==> config.mk <==
export PLATFORM = asap7
export DESIGN_NAME = disp4_scan_ctrl_flat
export DESIGN_NICKNAME = d
export VERILOG_FILES = /design/src/rtl/disp4_pkg.sv /design/src/rtl/disp4_scan_ctrl_if.sv /design/src/rtl/bin2bcd_iter.sv /design/src/rtl/disp4_scan_ctrl.sv /design/src/flat_wrapper.sv
export SDC_FILE = /design/constraint.sdc
export NUM_CORES = 1
export LEC_CHECK = 0
export ABC_AREA = 1
export BUFFER_PORTS_ARGS = -buffer_cell BUFx2_ASAP7_75t_R
export CAP_MARGIN = 20
export CORE_MARGIN = 3
export CORE_UTILIZATION = 45
export CORNER = BC
export DETAILED_ROUTE_END_ITERATION = 6
export HOLD_SLACK_MARGIN = 8.0
export REMOVE_ABC_BUFFERS = 1
export SYNTH_ARGS = -nofsm -noshare
export SYNTH_HDL_FRONTEND = slang
export SYNTH_SLANG_ARGS = --single-unit
==> constraint.sdc <==
# times in ps, capacitances in fF
create_clock -name clk -period 260 [get_ports clk]
set_input_delay 52 -clock clk [delete_from_list [all_inputs] [get_ports clk]]
set_output_delay 52 -clock clk [all_outputs]
set_load 1 [all_outputs]
==> src/rtl/disp4_pkg.sv <==
// Shared types and constants for the four-digit multiplexed 7-segment controller.
// Segment encodings are active-low, bit 0 = segment a .. bit 6 = segment g.
package disp4_pkg;

    typedef enum logic [1:0] {
        IDLE,
        CONV,
        UPDT
    } state_t;

    localparam logic [6:0] SEG_BLANK = 7'h7F;
    localparam logic [6:0] SEG_DASH  = 7'b0111111;
    localparam int         MAX_DEC   = 9999;

    function automatic logic [6:0] seg_decode(input logic [3:0] d);
        logic [6:0] s;
        case (d)
            4'd0:    s = 7'b1000000;
            4'd1:    s = 7'b1111001;
            4'd2:    s = 7'b0100100;
            4'd3:    s = 7'b0110000;
            4'd4:    s = 7'b0011001;
            4'd5:    s = 7'b0010010;
            4'd6:    s = 7'b0000010;
            4'd7:    s = 7'b1111000;
            4'd8:    s = 7'b0000000;
            4'd9:    s = 7'b0010000;
            default: s = SEG_BLANK;
        endcase
        return s;
    endfunction

endpackage

==> src/rtl/disp4_scan_ctrl_if.sv <==
// Load/busy handshake between a value producer and the display controller.
interface disp4_scan_ctrl_if #(
    parameter int N_IN = 14
);
    logic [N_IN-1:0] bin_in;
    logic            load;
    logic            busy;
    logic            done;
    logic            ovf;

    modport master (output bin_in, load, input busy, done, ovf);
    modport slave  (input bin_in, load, output busy, done, ovf);
endinterface

==> src/rtl/bin2bcd_iter.sv <==
// Iterative shift-add-3 binary to 4-digit BCD converter, one bit per cycle.
// done is high during the final shift; bcd holds the result from the next cycle on.
module bin2bcd_iter #(
    parameter int N_IN = 14
) (
    input  logic            clk,
    input  logic            rst_n,
    input  logic            start,
    input  logic [N_IN-1:0] bin,
    output logic            busy,
    output logic            done,
    output logic [15:0]     bcd
);
    localparam int CNT_W = $clog2(N_IN + 1);

    logic [N_IN-1:0]  sh;
    logic [CNT_W-1:0] step;
    logic [15:0]      adj;

    always_comb begin
        adj = bcd;
        for (int i = 0; i < 4; i++) begin
            if (bcd[4*i +: 4] >= 4'd5)
                adj[4*i +: 4] = bcd[4*i +: 4] + 4'd3;
        end
    end

    assign done = busy && (step == CNT_W'(N_IN - 1));

    always_ff @(posedge clk or negedge rst_n) begin
        if (!rst_n) begin
            sh   <= '0;
            bcd  <= '0;
            step <= '0;
            busy <= 1'b0;
        end else if (start && !busy) begin
            sh   <= bin;
            bcd  <= '0;
            step <= '0;
            busy <= 1'b1;
        end else if (busy) begin
            // Bits carried out of the thousands nibble are dropped; >9999 is flagged by the caller.
            bcd  <= {adj[14:0], sh[N_IN-1]};
            sh   <= {sh[N_IN-2:0], 1'b0};
            step <= step + CNT_W'(1);
            if (done)
                busy <= 1'b0;
        end
    end

endmodule

==> src/rtl/disp4_scan_ctrl.sv <==
// Four-digit 7-segment controller: load handshake, BCD conversion, held display
// registers and a free-running scan that multiplexes one digit per REFRESH_DIV cycles.
module disp4_scan_ctrl
    import disp4_pkg::*;
#(
    parameter int N_IN        = 14,
    parameter int REFRESH_DIV = 50000
) (
    input  logic                clk,
    input  logic                rst_n,
    disp4_scan_ctrl_if.slave    bus,
    input  logic                blank_lz,
    output logic [6:0]          seg,
    output logic [3:0]          an
);
    localparam int PRE_W = $clog2(REFRESH_DIV);

    state_t      state, state_nxt;
    logic        accept;
    logic        conv_busy, conv_done;
    logic [15:0] conv_bcd;
    logic        ovf_pend, ovf_q, done_q;
    logic [3:0]  disp [4];

    logic [PRE_W-1:0] presc;
    logic [1:0]       idx;
    logic [3:0]       lz;
    logic [6:0]       seg_nxt;

    assign accept = (state == IDLE) && bus.load;

    bin2bcd_iter #(.N_IN(N_IN)) u_conv (
        .clk   (clk),
        .rst_n (rst_n),
        .start (accept),
        .bin   (bus.bin_in),
        .busy  (conv_busy),
        .done  (conv_done),
        .bcd   (conv_bcd)
    );

    always_ff @(posedge clk or negedge rst_n) begin
        if (!rst_n) state <= IDLE;
        else        state <= state_nxt;
    end

    always_comb begin
        state_nxt = state;
        case (state)
            IDLE:    if (bus.load)  state_nxt = CONV;
            CONV:    if (conv_done) state_nxt = UPDT;
            UPDT:    state_nxt = IDLE;
            default: state_nxt = IDLE;
        endcase
    end

    always_ff @(posedge clk or negedge rst_n) begin
        if (!rst_n) begin
            ovf_pend <= 1'b0;
            ovf_q    <= 1'b0;
            done_q   <= 1'b0;
            for (int i = 0; i < 4; i++) disp[i] <= '0;
        end else begin
            done_q <= 1'b0;
            if (accept)
                ovf_pend <= (32'(bus.bin_in) > MAX_DEC);
            if (state == UPDT) begin
                for (int i = 0; i < 4; i++) disp[i] <= conv_bcd[4*i +: 4];
                ovf_q  <= ovf_pend;
                done_q <= 1'b1;
            end
        end
    end

    assign bus.busy = (state != IDLE) || conv_busy;
    assign bus.done = done_q;
    assign bus.ovf  = ovf_q;

    // A digit is a leading zero when it and every higher digit are zero; units never qualifies.
    assign lz[3] = (disp[3] == 4'd0);
    assign lz[2] = lz[3] && (disp[2] == 4'd0);
    assign lz[1] = lz[2] && (disp[1] == 4'd0);
    assign lz[0] = 1'b0;

    always_comb begin
        seg_nxt = seg_decode(disp[idx]);
        if (ovf_q)
            seg_nxt = SEG_DASH;
        else if (blank_lz && lz[idx])
            seg_nxt = SEG_BLANK;
    end

    always_ff @(posedge clk or negedge rst_n) begin
        if (!rst_n) begin
            presc <= '0;
            idx   <= '0;
            seg   <= SEG_BLANK;
            an    <= 4'hF;
        end else if (presc == PRE_W'(REFRESH_DIV - 1)) begin
            presc <= '0;
            idx   <= idx + 2'd1;
            seg   <= seg_nxt;
            an    <= ~(4'b0001 << idx);
        end else begin
            presc <= presc + PRE_W'(1);
        end
    end

endmodule

==> src/flat_wrapper.sv <==
// flat-port wrapper written by rule: the top's interface ports become plain ports
module disp4_scan_ctrl_flat import disp4_pkg::*;
#(
    parameter int N_IN        = 14,
    parameter int REFRESH_DIV = 50000
)
  (clk, rst_n, blank_lz, seg, an, bus_bin_in, bus_load, bus_busy, bus_done, bus_ovf);
  disp4_scan_ctrl_if #(.N_IN(N_IN)) bus_i ();
  input  logic clk;
  input  logic rst_n;
  input  logic blank_lz;
  output logic [6:0] seg;
  output logic [3:0] an;
  input wire logic [$bits(bus_i.bin_in)-1:0] bus_bin_in;
  input wire logic [$bits(bus_i.load)-1:0] bus_load;
  output wire logic [$bits(bus_i.busy)-1:0] bus_busy;
  output wire logic [$bits(bus_i.done)-1:0] bus_done;
  output wire logic [$bits(bus_i.ovf)-1:0] bus_ovf;
  assign bus_i.bin_in = bus_bin_in;
  assign bus_i.load = bus_load;
  assign bus_busy = bus_i.busy;
  assign bus_done = bus_i.done;
  assign bus_ovf = bus_i.ovf;
  disp4_scan_ctrl #(.N_IN(N_IN), .REFRESH_DIV(REFRESH_DIV)) u_core (.clk(clk), .rst_n(rst_n), .bus(bus_i), .blank_lz(blank_lz), .seg(seg), .an(an));
endmodule
[After elaboration in Yosys (flattened, before gate mapping)]
Memory sizes are Yosys's and may differ from the RTL's.
Index checks and enable logic that the tools add are counted.
Word-level totals
  bits in read-only memories: 112
  bits in registers: 85
  input bits: 18
  output and inout bits: 14
  word-level logic and storage cells: 80
  memories: 1
Operators by class
  mux-type cells: 25
  magnitude comparators: 7
  add/sub/neg operators: 7
  reduce and logical (&&, ||, !) cells: 15
  bitwise gates (word level): 2
  shifts and indexed selects: 1
  equal/unequal tests: 6
Memory list
  (name not given): words 16, width 7, read ports 1, clocked after Yosys merged registers in 0, wr ports 0, RTL line disp4_pkg.sv:17  | case (d)
Operators with widths (count)
  2-to-1 mux 16 bit: 3
  2-to-1 mux 14 bit: 2
  2-to-1 mux 4 bit: 7
  adder 16 x 1 -> 16 bit (second input constant): 1
  == test 16 bit (second input constant): 1
  >= comparator 4 x 3 -> 1 bit (second input constant): 4
  greater-than comparator 14 bit (second input constant): 1
  2-to-1 mux 7 bit: 2
  adder 4 x 2 -> 4 bit (second input constant): 3
  zero test 4 bit: 3
  binary-select mux 4 bit (select 2 bit): 1
  logical AND 1 bit: 6
  2-to-1 mux 1 bit: 5
  adder 4 x 1 -> 4 bit (second input constant): 1
  == test 4 bit (second input constant): 1
  2-to-1 mux 2 bit: 2
  inverter 4 bit: 1
  case mux 2 bit (2 select lines): 1
  nonzero test 2 bit: 2
  << shifter 1 x 2 -> 4 bit (first input constant): 1
  adder 3 x 2 -> 3 bit (second input constant): 1
  >= comparator 3 bit (second input constant): 1
  less-than comparator 2 x 3 -> 1 bit (second input constant): 1
  2-to-1 mux 3 bit: 1
  11 further kinds: 11

[Logic depth before layout (Yosys ltp)]
Gate-level depths: netlist of the first run.
  depth after elaboration: 8
  depth in mapped cells: 9
  gate-level depth less buffers: 9

[Modules after synthesis]
Synthesis of the first run repeated with hierarchy kept, for this count alone.
Unflattened totals
  cell total of the unflattened synthesis: 502
  area, all modules: 70.465 um^2
By module, submodules not included
  disp4_scan_ctrl: area each 42.749 um^2, sequential area each 18.954 um^2, cells an instance 311, instances 1
  bin2bcd_iter: area each 27.717 um^2, sequential area each 13.268 um^2, cells an instance 191, instances 1

[Least setup slack after synthesis of the first run]
Ideal clock, no wire load.
  kind: register to register
  start: reg u_core.presc[9]
  end: reg u_core.presc[14]
  path buffers: 0
  setup time: 14.7 ps
  slack: 77.9 ps
  arrival: 167.4 ps
  required time: 245.3 ps
  period minus slack after synthesis: 182.1 ps
  stages on the path, launching flop included: 8
  cell sequence: DFFASRHQNx1 NOR2x1 NAND2x1 NOR3x1 NAND2x2 INVx2 AOI21x1 OA21x2
On the way
  word-level cells in the longest chain between the ends: 2
  elaborated cells between the ends (all ways): 3
  classes of those cells: add/sub (1); eq/ne (1); mux (1)
RTL lines
  start, declared: RTL line disp4_scan_ctrl.sv:25  | logic [PRE_W-1:0] presc;
  start signal, assigned: RTL line disp4_scan_ctrl.sv:105  | presc <= presc + PRE_W'(1);
  adder 16 x 1 -> 16 bit / == test 16 bit (equally long branches): RTL line disp4_scan_ctrl.sv:105, disp4_scan_ctrl.sv:99
  2-to-1 mux 16 bit *: RTL line disp4_scan_ctrl.sv:99  | end else if (presc == PRE_W'(REFRESH_DIV - 1)) begin
Mark *: on every way between the ends. The rest lies on a longest branch, timed or not.
A chain may end at the register's enable or synchronous reset.

[Worst setup path in the final report of the first run]
  start: reg u_core.idx[0]
  end: reg u_core.seg[4]
On the way
  word-level cells in the longest chain between the ends: 7
  elaborated cells between the ends (all ways): 10
  classes of those cells: mux (7); bitwise (1); reduce/logical (1); memory (1)
RTL lines
  start, declared: RTL line disp4_scan_ctrl.sv:26  | logic [1:0] idx;
  start signal, assigned: RTL line disp4_scan_ctrl.sv:101  | idx <= idx + 2'd1;
  inverter 2 -> 3 bit (not written as such): RTL line disp4_scan_ctrl.sv:86  | seg_nxt = seg_decode(disp[idx]);
  binary-select mux 4 bit (select 2 bit): RTL line disp4_scan_ctrl.sv:86
  2-to-1 mux 4 bit (not written as such) (2 in series): RTL line disp4_scan_ctrl.sv:86
  memory read (16 x 7 bit)
  2-to-1 mux 7 bit *: RTL line disp4_scan_ctrl.sv:89  | else if (blank_lz && lz[idx])
  2-to-1 mux 7 bit *: RTL line disp4_scan_ctrl.sv:87  | if (ovf_q)
  end signal, assigned: RTL line disp4_scan_ctrl.sv:102  | seg <= seg_nxt;
  end, declared: RTL line disp4_scan_ctrl.sv:13  | output logic [6:0] seg,
Mark *: on every way between the ends. The rest lies on a longest branch, timed or not. The select of a mux whose other input is x is not followed.

==> out/summary.txt, run 1 <==
RUN STATUS
-----------------------------------------------------------------------------------------------
Run status ....................................................................... finished, final reports clean

POWER
-----------------------------------------------------------------------------------------------
Sequential share of power ........................................................        0.383
Switching power as a share of total power ........................................        0.375
Part of the power in the clock network ...........................................        0.182
Combinational fraction of design power ...........................................        0.435
Cell area power density .......................................................... 22700 mW/mm²
Int Power ........................................................................      1.11 mW
Highest ir drop seen on vdd ......................................................      4.98 mV
Overall power ....................................................................      1.77 mW
Net Sw Power .....................................................................     0.665 mW
Static leakage ...................................................................      37.7 nW

SYNTHESIS
-----------------------------------------------------------------------------------------------
Area leader, netlist ............................................................. DFFASRHQNx1_ASAP7_75t_R
Cell with the most instances after synthesis ..................................... INVx1_ASAP7_75t_R
#FFs+latches synth ...............................................................           85
Primary FF master, synth ......................................................... DFFASRHQNx1_ASAP7_75t_R
Number of library cell types mapped by synthesis .................................           34
Warnings, synthesis ..............................................................            1
Mean instance size in the synthesized netlist ....................................    0.141 µm²
Commonest cells in the netlist ................................................... 87 x INVx1_ASAP7_75t_R, 85 x DFFASRHQNx1_ASAP7_75t_R, 63 x NOR2x1_ASAP7_75t_R
Share of the yosys chip area belonging to registers ..............................        0.470
Gate Count Post-Synth ............................................................          486
Post-Syn Area ....................................................................     68.6 µm²
Top area cells in the synthesized netlist ........................................ DFFASRHQNx1_ASAP7_75t_R 47%, NOR2x1_ASAP7_75t_R 8.0%, INVx1_ASAP7_75t_R 5.6%, AO21x1_ASAP7_75t_R 5.2%, NAND2x1_ASAP7_75t_R 5.0%
Post-synthesis async set-or-reset flop share .....................................         1.00
Area share of the largest cell type after synthesis ..............................        0.470

PLACED DESIGN
-----------------------------------------------------------------------------------------------
DPL Wire Length ..................................................................       869 µm
Placer congestion estimate .......................................................        0.512
Placed cell areas ................................................................     76.5 µm²
IO Port Bufs .....................................................................           31
Post-Place Setup Slack ...........................................................      48.7 ps

DETAILED ROUTING
-----------------------------------------------------------------------------------------------
First DRT Iteration DRCs .........................................................           38
WL M2 ............................................................................       504 µm
Routed len/inst ..................................................................      1.67 µm
Wire length on M4 ................................................................        79 µm
Routed wire length ...............................................................      1170 µm
Number of routed nets with antenna violations ....................................            0
Remaining design rule violation count ............................................            0
Total M3 wirelength after detailed routing .......................................       534 µm
Via count ........................................................................         4270
First-pass iteration count of the detailed router ................................            4
Via-per-instance ratio ...........................................................         6.13

GLOBAL ROUTE
-----------------------------------------------------------------------------------------------
Grt total ovfl ...................................................................            0
Largest net degree at the start of global routing ................................           36
Via count of the first global-routing pass .......................................         4069
First-pass GRT wire length .......................................................      1950 µm
Overall global routing resource usage ............................................       0.0434

CLOCKING
-----------------------------------------------------------------------------------------------
PostCTS Resize Cnt ...............................................................            0
Post-CTS Setup Repair Bufs .......................................................            0
Skew-Pair Late Insertion Delay ...................................................        48 ps
CTS tree .........................................................................         done
H-Tree Level Count ...............................................................            3
Root buf cell .................................................................... BUFx4_ASAP7_75t_R
CTS Buf Count ....................................................................            9
Number of clock sinks seen by CTS ................................................           85
Hold Buf Count CTS ...............................................................            0
Clock input transition at the sequential cells of the worst setup and hold paths .        19 ps
Clk buf depth ....................................................................            2

SETUP PATH
-----------------------------------------------------------------------------------------------
FF-to-FF path depth ..............................................................            8
Kind of launch point of the worst setup path .....................................    flip-flop
Required time at the endpoint of the critical path ...............................       294 ps
Startpoint-to-endpoint class of the critical path ................................   reg -> reg
Kind of end point of the critical path ...........................................    flip-flop
WP data arrival ..................................................................       248 ps
Highest net fanout along the worst path ..........................................           19

STA
-----------------------------------------------------------------------------------------------
Minimum period implied by the final worst setup slack ............................       214 ps
Tcrit/Tclk final .................................................................        0.823
Maximum achievable frequency .....................................................     4670 MHz
Smallest setup slack after layout ................................................      46.0 ps
Pins Over Slew Limit .............................................................            0
Unrepaired setup endpoints after global routing ..................................        false
Setup_tns ........................................................................         0 ps
Final hold vios ..................................................................            0
Clock Skews ......................................................................      2.96 ps
Final setup violation count ......................................................            0
Slew @ Worst Pin .................................................................       115 ps
Worst relative slew slack ........................................................        0.640
Worst Hold Slack .................................................................      14.0 ps

CELLS AND AREA
-----------------------------------------------------------------------------------------------
Fill cell instance count of the final layout .....................................          775
Share of cells above drive strength 1 ............................................        0.186
Antenna cells ....................................................................            0
Area of all placed cells without fillers .........................................     78.2 µm²
Combined flip-flop and latch cell area ...........................................     32.2 µm²
Total area of multi-input combinational cells ....................................     30.8 µm²
Layout overhead on the synthesized area ..........................................        14.1%
Final nets .......................................................................          623

MIN PATH
-----------------------------------------------------------------------------------------------
Cell depth of the worst min-delay path ...........................................            2
Worst hold-check path type .......................................................    in -> reg

FLOORPLAN
-----------------------------------------------------------------------------------------------
Area of the die ..................................................................      336 µm²
Std-Cell Rows ....................................................................           44
Total core area ..................................................................      146 µm²
Width of the die .................................................................      18.3 µm
Die H ............................................................................      18.3 µm
Initial core utilization .........................................................        0.469
Number of primary I/O pins .......................................................           32

RUN
-----------------------------------------------------------------------------------------------
Count of maximum capacitance violations ..........................................            0

==> final timing paths <==
kind	endpoint	start	slack, ps
max	u_core.seg[4]	u_core.idx[0]	46
min in group asynchronous	u_core.presc[14]	rst_n	23
max in group asynchronous	u_core.presc[10]	rst_n	159
max reg2reg	u_core.seg[4]	u_core.idx[0]	46
min	u_core.u_conv.sh[2]	bus_bin_in[2]	14
min reg2reg	u_core.an[1]	u_core.an[1]	39
==> cells by family (layout without fill, tap and decap cells) <==
| kind of cell | Yosys count | count (layout) | share of synthesized area |
|---|---|---|---|
| AND/OR/NAND/NOR | 158 | 158 | 0.223 |
| flip-flops | 85 | 85 | 0.470 |
| XOR/XNOR | 15 | 15 | 0.0353 |
| AO/OA/AOI/OAI | 120 | 120 | 0.191 |
| other | 1 | 85 | 0.000638 |
| buffers and inverters | 107 | 146 | 0.0798 |
==> registers in the layout (all words and copies together) (netlist names) <==
| register | cells |
|---|---|
| u_core.idx | 2 |
| u_core.u_conv.step | 4 |
| u_core.u_conv.busy | 1 |
| u_core.bus.done | 1 |
| u_core.ovf_pend | 1 |
| u_core.bus.ovf | 1 |
| u_core.u_conv.sh | 14 |
| u_core.disp | 16 |
| u_core.state | 2 |
| u_core.u_conv.bcd | 16 |
| u_core.seg | 7 |
| u_core.presc | 16 |
| u_core.an | 4 |
==> area by class of cell <==
| class | count | share of cell area |
|---|---|---|
| Clock buffer | 13 | 0.0201 |
| Clock inverter | 2 | 0.00242 |
| Inverter | 91 | 0.0516 |
| Multi-Input combinational cell | 293 | 0.394 |
| Sequential cell | 85 | 0.412 |
| Tap cell | 88 | 0.0328 |
| Tie cell | 85 | 0.0475 |
| Timing Repair Buffer | 40 | 0.0397 |
==> power groups by stage <==
stage | Clock [mW] | Sequential, mW | Combinational (mW)
2_1_floorplan | 0 | 0.680 | 0.683
6_report | 0.322 | 0.679 | 0.772
3_5_place_dp | 0 | 0.693 | 0.773
4_1_cts | 0.328 | 0.681 | 0.776
3_3_place_gp | 0 | 0.692 | 0.764
5_1_grt | 0.343 | 0.689 | 0.816
==> per-layer routing <==
layer | part of all wire | global-route usage
M2 | 0.43 | 0.101
M3 | 0.46 | 0.0778
M4 | 0.068 | 0.0165
M5 | 0.040 | 0.0172
M7 | 0 | 0
M6 | 0 | 0
==> worst max-delay path: stages (launching register included) <==
cell and delay [ps]:
DFFASRHQNx1_ASAP7_75t_R 54, BUFx3_ASAP7_75t_R 33, NOR2x1_ASAP7_75t_R 19, INVx1_ASAP7_75t_R 10, AOI21x1_ASAP7_75t_R 11, NOR2x1_ASAP7_75t_R 17
AOI21x1_ASAP7_75t_R 17, NOR3x2_ASAP7_75t_R 21, AOI21x1_ASAP7_75t_R 12
==> metrics by stage <==
| stage | util | cells |
|---|---|---|
| 2_1_floorplan | - | 554 |
| 3_3_place_gp | 0.523 | 682 |
| 3_5_place_dp | 0.523 | 682 |
| 4_1_cts | 0.535 | 697 |
| 5_1_grt | 0.535 | 697 |
| 6_report | 0.535 | 697 |
==> cell usage in the layout, fill, tap and decap left out <==
cell type and instances:
OR2x2_ASAP7_75t_R 2, XOR2x1_ASAP7_75t_R 1, BUFx3_ASAP7_75t_R 8, BUFx2_ASAP7_75t_R 32, AND3x1_ASAP7_75t_R 10, INVx2_ASAP7_75t_R 4
INVx5_ASAP7_75t_R 1, BUFx12_ASAP7_75t_R 1, NOR2x1_ASAP7_75t_R 63, AOI211x1_ASAP7_75t_R 1, NAND2x1_ASAP7_75t_R 39, NAND2x2_ASAP7_75t_R 2
OA211x2_ASAP7_75t_R 1, BUFx4_ASAP7_75t_R 9, AO21x1_ASAP7_75t_R 41, AND4x1_ASAP7_75t_R 4, XOR2x2_ASAP7_75t_R 13, OR4x1_ASAP7_75t_R 2
INVx4_ASAP7_75t_R 1, AO32x1_ASAP7_75t_R 8, AND5x1_ASAP7_75t_R 1, OA21x2_ASAP7_75t_R 9, BUFx8_ASAP7_75t_R 2, NOR2x2_ASAP7_75t_R 4
XNOR2x2_ASAP7_75t_R 1, OR3x1_ASAP7_75t_R 1, AOI21x1_ASAP7_75t_R 17, OAI21x1_ASAP7_75t_R 18, AO22x1_ASAP7_75t_R 23, NAND3x1_ASAP7_75t_R 7
NOR3x2_ASAP7_75t_R 1, INVx1_ASAP7_75t_R 87, AND2x2_ASAP7_75t_R 20, BUFx6f_ASAP7_75t_R 1, NOR3x1_ASAP7_75t_R 1, TIEHIx1_ASAP7_75t_R 85
OAI22x1_ASAP7_75t_R 2, NAND3x2_ASAP7_75t_R 1, DFFASRHQNx1_ASAP7_75t_R 85
Power figures use the tool's default switching activity.
==> run 2, diff against run 1 <==
==> constraint.sdc (replaced) <==
# times in ps, capacitances in fF
create_clock -name clk -period 200 [get_ports clk]
set_input_delay 40 -clock clk [delete_from_list [all_inputs] [get_ports clk]]
set_output_delay 40 -clock clk [all_outputs]
set_load 1 [all_outputs]
==> out/summary.txt, run 2 (synthesized netlist as in run 1, its figures left out) <==
DETAILED ROUTING
-----------------------------------------------------------------------------------------------
Routed wire length ...............................................................      1180 µm
First-pass iteration count of the detailed router ................................            2
Via-per-instance ratio ...........................................................         6.01
Wire length on M4 ................................................................        73 µm
Remaining design rule violation count ............................................            0
First DRT Iteration DRCs .........................................................           67
Routed len/inst ..................................................................      1.60 µm
WL M2 ............................................................................       501 µm
Via count ........................................................................         4437
Total M3 wirelength after detailed routing .......................................       572 µm
Number of routed nets with antenna violations ....................................            0

GLOBAL ROUTE
-----------------------------------------------------------------------------------------------
M2 Resource Use GR ...............................................................       0.0985
First-pass GRT wire length .......................................................      1970 µm
M4 routing resource usage after global routing ...................................       0.0147
Grt total ovfl ...................................................................            0
Most used routing layer ..........................................................           M2
M3 Track Usage GR ................................................................       0.0842
Largest net degree at the start of global routing ................................           39
Overall global routing resource usage ............................................       0.0438
Via count of the first global-routing pass .......................................         4136

SETUP PATH
-----------------------------------------------------------------------------------------------
Timing startpoint of the critical path ........................................... u_core.idx[0]
Most common cell type on the critical path ....................................... BUFx3_ASAP7_75t_R
Slowest stage delay, CP ..........................................................        48 ps
Startpoint-to-endpoint class of the critical path ................................   reg -> reg
Worst setup path endpoint ........................................................ u_core.seg[6]
Reg-to-reg slack, setup ..........................................................         7 ps
Master of the slowest instance on the critical path .............................. DFFASRHQNx1_ASAP7_75t_R
Kind of end point of the critical path ...........................................    flip-flop
Kind of launch point of the worst setup path .....................................    flip-flop
Beginning of the worst register-to-register path ................................. u_core.idx[0]
FF-to-FF path depth ..............................................................            9
WP data arrival ..................................................................       229 ps
Capturing point of the worst reg2reg path ........................................ u_core.seg[6]
Required time at the endpoint of the critical path ...............................       236 ps
Critical-path cell list .......................................................... BUFx3 > BUFx3 > AND2x2 > NOR2x1 > NOR2x2 > INVx1 > NAND2x1 > NAND3x1 > OAI21x1
Highest net fanout along the worst path ..........................................            6

CELLS AND AREA
-----------------------------------------------------------------------------------------------
Regs by FF count ................................................................. u_core.disp: 16 flops, u_core.presc: 16 flops, u_core.u_conv.bcd: 16 flops
Final nets .......................................................................          663
Most common library cell in the layout ignoring fill and taps .................... INVx1_ASAP7_75t_R
Layout overhead on the synthesized area ..........................................        19.9%
Antenna cells ....................................................................            0
Share of cells above drive strength 1 ............................................        0.240
Top library cells by usage in the layout, fill and taps aside .................... 86 x INVx1_ASAP7_75t_R, 85 x DFFASRHQNx1_ASAP7_75t_R, 85 x TIEHIx1_ASAP7_75t_R, 63 x NOR2x1_ASAP7_75t_R, 46 x BUFx2_ASAP7_75t_R

STA
-----------------------------------------------------------------------------------------------
Maximum achievable frequency .....................................................     5190 MHz
Pins Over Slew Limit .............................................................            0
Minimum period implied by the final worst setup slack ............................       193 ps
Setup_tns ........................................................................         0 ps
Clock Skews ......................................................................      3.26 ps
Worst relative slew slack ........................................................        0.771
Tcrit/Tclk final .................................................................        0.964
Final setup violation count ......................................................            0
Unrepaired setup endpoints after global routing ..................................        false
Smallest setup slack after layout ................................................      7.28 ps
Slew @ Worst Pin .................................................................      73.2 ps
Final hold vios ..................................................................            0

CLOCKING
-----------------------------------------------------------------------------------------------
Root buf cell .................................................................... BUFx4_ASAP7_75t_R
Clk buf depth ....................................................................            2
Skew-Pair Late Insertion Delay ...................................................        49 ps
CTS tree .........................................................................         done
CTS Buf Count ....................................................................            9
H-Tree Level Count ...............................................................            3
Clock input transition at the sequential cells of the worst setup and hold paths .        21 ps
Number of clock sinks seen by CTS ................................................           85

RUN
-----------------------------------------------------------------------------------------------
Count of maximum capacitance violations ..........................................            0

FLOORPLAN
-----------------------------------------------------------------------------------------------
Total core area ..................................................................      146 µm²
Initial core utilization .........................................................        0.469
Std-Cell Rows ....................................................................           44
Area of the die ..................................................................      336 µm²
Number of primary I/O pins .......................................................           32
Width of the die .................................................................      18.3 µm
Die H ............................................................................      18.3 µm

PLACED DESIGN
-----------------------------------------------------------------------------------------------
Post-Place Setup Slack ...........................................................      5.49 ps
DPL Wire Length ..................................................................       887 µm
IO Port Bufs .....................................................................           31
Placer congestion estimate .......................................................        0.502

MIN PATH
-----------------------------------------------------------------------------------------------
Worst hold-check path type .......................................................  in -> async

POWER
-----------------------------------------------------------------------------------------------
Highest ir drop seen on vdd ......................................................      7.06 mV
Cell area power density .......................................................... 28800 mW/mm²
Static leakage ...................................................................      42.7 nW

RUN STATUS
-----------------------------------------------------------------------------------------------
Run status ....................................................................... finished, final reports clean

==> run 2: report_power, final <==
group	leakage (nW)	switching, mW	internal, mW
combinational	32.0	0.525	0.531
sequential	9.26	0.134	0.748
clock	1.44	0.244	0.183
total	42.7	0.903	1.46
==> run 2: repair_timing <==
item	in CTS	in global routing
pin swaps	0	3
setup endpoints to repair	1	10
setup buffers	1	13
resized for setup	2	4
endpoints found under the hold margin	26	0
hold buffers	15	0
==> run 2: final cells by class <==
type	instances	area, µm²
well taps	88	2.57
fillers	789	64.0
flip-flops and latches	85	32.2
tie cells	85	3.72
inverters	91	4.08
repair buffers	80	6.74
multi-input cells	293	30.9
clock buffers	11	1.33
clock inverters	5	0.700
==> run 2: critical path: cells and delay by family (launching register included) <==
kind,cells,cell delay (ps)
flops,1,48
buf+inv,3,51
simple gates,5,68
compound gates,1,9
==> run 2: worst min-delay path by stage <==
stage                             from  slack, ps       endpoint
after floorplan                  rst_n         14   u_core.an[0]
after global placement    u_core.an[1]         39   u_core.an[1]
after detailed placement  u_core.an[1]         39   u_core.an[1]
after CTS                        rst_n          9  u_core.seg[3]
after global routing             rst_n          9  u_core.seg[5]
final                            rst_n         10  u_core.seg[3]
==> run 2: per-layer routing <==
layer  share of wire  vias up
M1                 -     1783
M2              0.42     2495
M3              0.48      133
M4             0.062       26
M5             0.031        0
M6                 0        0
M7                 0        -
==> run 2: stage by stage <==
| step | utilization | cell area [µm²] | power, mW | hold WS, ps | instances |
|---|---|---|---|---|---|
| after floorplan | - | 70.8 | 1.77 | 14.2 | 554 |
| after global placement | 0.532 | 77.8 | 1.91 | 38.6 | 694 |
| after detailed placement | 0.532 | 77.8 | 1.93 | 38.7 | 694 |
| after CTS | 0.554 | 81.1 | 2.37 | 9.28 | 726 |
| after global routing | 0.562 | 82.2 | 2.46 | 9.14 | 738 |
| final | 0.562 | 82.2 | 2.37 | 10.5 | 738 |
==> run 3, diff against run 2 <==
--- a/config.mk
+++ b/config.mk
@@ -6,10 +6,10 @@
 export NUM_CORES = 1
 export LEC_CHECK = 0
 export ABC_AREA = 1
-export BUFFER_PORTS_ARGS = -buffer_cell BUFx2_ASAP7_75t_R
+export BUFFER_PORTS_ARGS = -buffer_cell BUFx4_ASAP7_75t_R
 export CAP_MARGIN = 20
 export CORE_MARGIN = 3
-export CORE_UTILIZATION = 45
+export CORE_UTILIZATION = 40
 export CORNER = BC
 export DETAILED_ROUTE_END_ITERATION = 6
 export HOLD_SLACK_MARGIN = 8.0
==> out/summary.txt, run 3 (synthesized netlist as in run 1, its figures left out) <==
RUN STATUS
-----------------------------------------------------------------------------------------------
Run status ....................................................................... finished, final reports clean

PLACED DESIGN
-----------------------------------------------------------------------------------------------
IO Port Bufs .....................................................................           31
Placer congestion estimate .......................................................        0.527
Post-Place Setup Slack ...........................................................      5.97 ps
DPL Wire Length ..................................................................       903 µm

DETAILED ROUTING
-----------------------------------------------------------------------------------------------
Via-per-instance ratio ...........................................................         5.96
Via count ........................................................................         4404
Number of routed nets with antenna violations ....................................            0
Routed wire length ...............................................................      1210 µm
Routed len/inst ..................................................................      1.64 µm
First DRT Iteration DRCs .........................................................           50
First-pass iteration count of the detailed router ................................            2
Remaining design rule violation count ............................................            0

CELLS AND AREA
-----------------------------------------------------------------------------------------------
Total area of multi-input combinational cells ....................................     31.1 µm²
Top library cells by usage in the layout, fill and taps aside .................... 85 x INVx1_ASAP7_75t_R, 85 x DFFASRHQNx1_ASAP7_75t_R, 85 x TIEHIx1_ASAP7_75t_R, 61 x NOR2x1_ASAP7_75t_R, 41 x AO21x1_ASAP7_75t_R
Regs by FF count ................................................................. u_core.disp: 16 flops, u_core.presc: 16 flops, u_core.u_conv.bcd: 16 flops
Final nets .......................................................................          658
Fill cell instance count of the final layout .....................................          878
Combined flip-flop and latch cell area ...........................................     32.2 µm²
Antenna cells ....................................................................            0
Share of cells above drive strength 1 ............................................        0.240
Layout overhead on the synthesized area ..........................................        21.2%

STA
-----------------------------------------------------------------------------------------------
Clock Skews ......................................................................      3.48 ps
Unrepaired setup endpoints after global routing ..................................         true
Final setup violation count ......................................................            0
Maximum achievable frequency .....................................................     5160 MHz
Tcrit/Tclk final .................................................................        0.970
Smallest setup slack after layout ................................................      6.08 ps
Setup_tns ........................................................................         0 ps
Minimum period implied by the final worst setup slack ............................       194 ps
Slew @ Worst Pin .................................................................       138 ps
Worst relative slew slack ........................................................        0.569
Pins Over Slew Limit .............................................................            0
Final hold vios ..................................................................            0

FLOORPLAN
-----------------------------------------------------------------------------------------------
Std-Cell Rows ....................................................................           47
Total core area ..................................................................      165 µm²
Initial core utilization .........................................................        0.415
Area of the die ..................................................................      364 µm²
Width of the die .................................................................      19.1 µm
Die H ............................................................................      19.1 µm
Number of primary I/O pins .......................................................           32

CLOCKING
-----------------------------------------------------------------------------------------------
CTS Buf Count ....................................................................            9
Number of clock sinks seen by CTS ................................................           85
Root buf cell .................................................................... BUFx4_ASAP7_75t_R
CTS tree .........................................................................         done
Clock input transition at the sequential cells of the worst setup and hold paths .        22 ps
Skew-Pair Late Insertion Delay ...................................................        50 ps
Clk buf depth ....................................................................            2
H-Tree Level Count ...............................................................            3

RUN
-----------------------------------------------------------------------------------------------
Count of maximum capacitance violations ..........................................            0

SETUP PATH
-----------------------------------------------------------------------------------------------
Reg-to-reg slack, setup ..........................................................         6 ps
Beginning of the worst register-to-register path ................................. u_core.idx[0]
Required time at the endpoint of the critical path ...............................       235 ps
Timing startpoint of the critical path ........................................... u_core.idx[0]
Highest net fanout along the worst path ..........................................            5
Kind of end point of the critical path ...........................................    flip-flop
FF-to-FF path depth ..............................................................            8
WP data arrival ..................................................................       229 ps
Startpoint-to-endpoint class of the critical path ................................   reg -> reg
Kind of launch point of the worst setup path .....................................    flip-flop

GLOBAL ROUTE
-----------------------------------------------------------------------------------------------
Largest net degree at the start of global routing ................................           55
Grt total ovfl ...................................................................            0
Via count of the first global-routing pass .......................................         4294
First-pass GRT wire length .......................................................      2030 µm
Overall global routing resource usage ............................................       0.0420

MIN PATH
-----------------------------------------------------------------------------------------------
Worst hold-check path type .......................................................  in -> async

POWER
-----------------------------------------------------------------------------------------------
Static leakage ...................................................................      43.3 nW
Highest ir drop seen on vdd ......................................................      6.78 mV
Cell area power density .......................................................... 28700 mW/mm²

-- run 3: cell count changes in the layout (fill, tap and decap cells not counted) --
cell / delta
BUFx6f_ASAP7_75t_R: -1
NAND2x2_ASAP7_75t_R: +1
NOR2x1_ASAP7_75t_R: -2
BUFx3_ASAP7_75t_R: -4
BUFx4_ASAP7_75t_R: +31
INVx2_ASAP7_75t_R: +1
INVx1_ASAP7_75t_R: -1
NOR2x2_ASAP7_75t_R: +2
NAND2x1_ASAP7_75t_R: -1
BUFx8_ASAP7_75t_R: -1
BUFx2_ASAP7_75t_R: -31
BUFx12_ASAP7_75t_R: +1
-- run 3: per-stage QoR --
stage               std cells  instance area [µm²]  power [mW]  utilization  hold WS, ps
floorplan                 554                 70.8        1.77            -         14.2
global placement          699                 78.7        1.91        0.476         38.3
detailed placement        699                 78.7        1.92        0.476         38.3
CTS                       732                 82.1        2.38        0.497         15.2
global route              739                 83.1        2.48        0.503         14.7
finish                    739                 83.1        2.38        0.503         17.6
-- run 3: layer usage --
layer,wire [µm],global-route usage,vias to the layer above
M1,-,-,1771
M2,513,0.0948,2483
M3,576,0.0798,130
M4,93,0.0166,20
M5,27,0.0135,0
M6,0,0,0
M7,0,0,-
-- run 3: repair_timing --
action | CTS | global route
hold buffers | 15 | 0
setup buffers | 2 | 7
setup endpoints to repair | 1 | 9
hold endpoints to repair | 22 | 0
resized for setup | 2 | 9
pin swaps | 0 | 6
-- run 3: area by class of cell --
cell class | count | share of cell area
multi-input cells | 293 | 0.374
well taps | 94 | 0.0330
clock inverters | 5 | 0.00843
repair buffers | 75 | 0.0860
flip-flops and latches | 85 | 0.388
tie cells | 85 | 0.0448
inverters | 91 | 0.0493
clock buffers | 11 | 0.0167
-- run 3: path summary, 6_finish.rpt --
check	to
min in group clk	u_core.u_conv.sh[0]
hold reg to reg	u_core.an[1]
max in group asynchronous	u_core.disp[13]
hold / removal	u_core.disp[9]
setup / recovery	u_core.seg[2]
setup reg to reg	u_core.seg[2]
-- run 3: critical path, cell delays in order, from the launching register on --
cell,delay [ps]
DFFASRHQNx1_ASAP7_75t_R,56
BUFx3_ASAP7_75t_R,25
NOR2x2_ASAP7_75t_R,11
INVx2_ASAP7_75t_R,6
AOI21x1_ASAP7_75t_R,9
NOR2x1_ASAP7_75t_R,19
AOI21x1_ASAP7_75t_R,16
NOR3x2_ASAP7_75t_R,21
AOI21x1_ASAP7_75t_R,12
-- run 3: power breakdown --
part | internal, mW | total, mW | switching (mW)
combinational | 0.533 | 1.06 | 0.526
sequential | 0.748 | 0.882 | 0.134
clock | 0.195 | 0.441 | 0.246
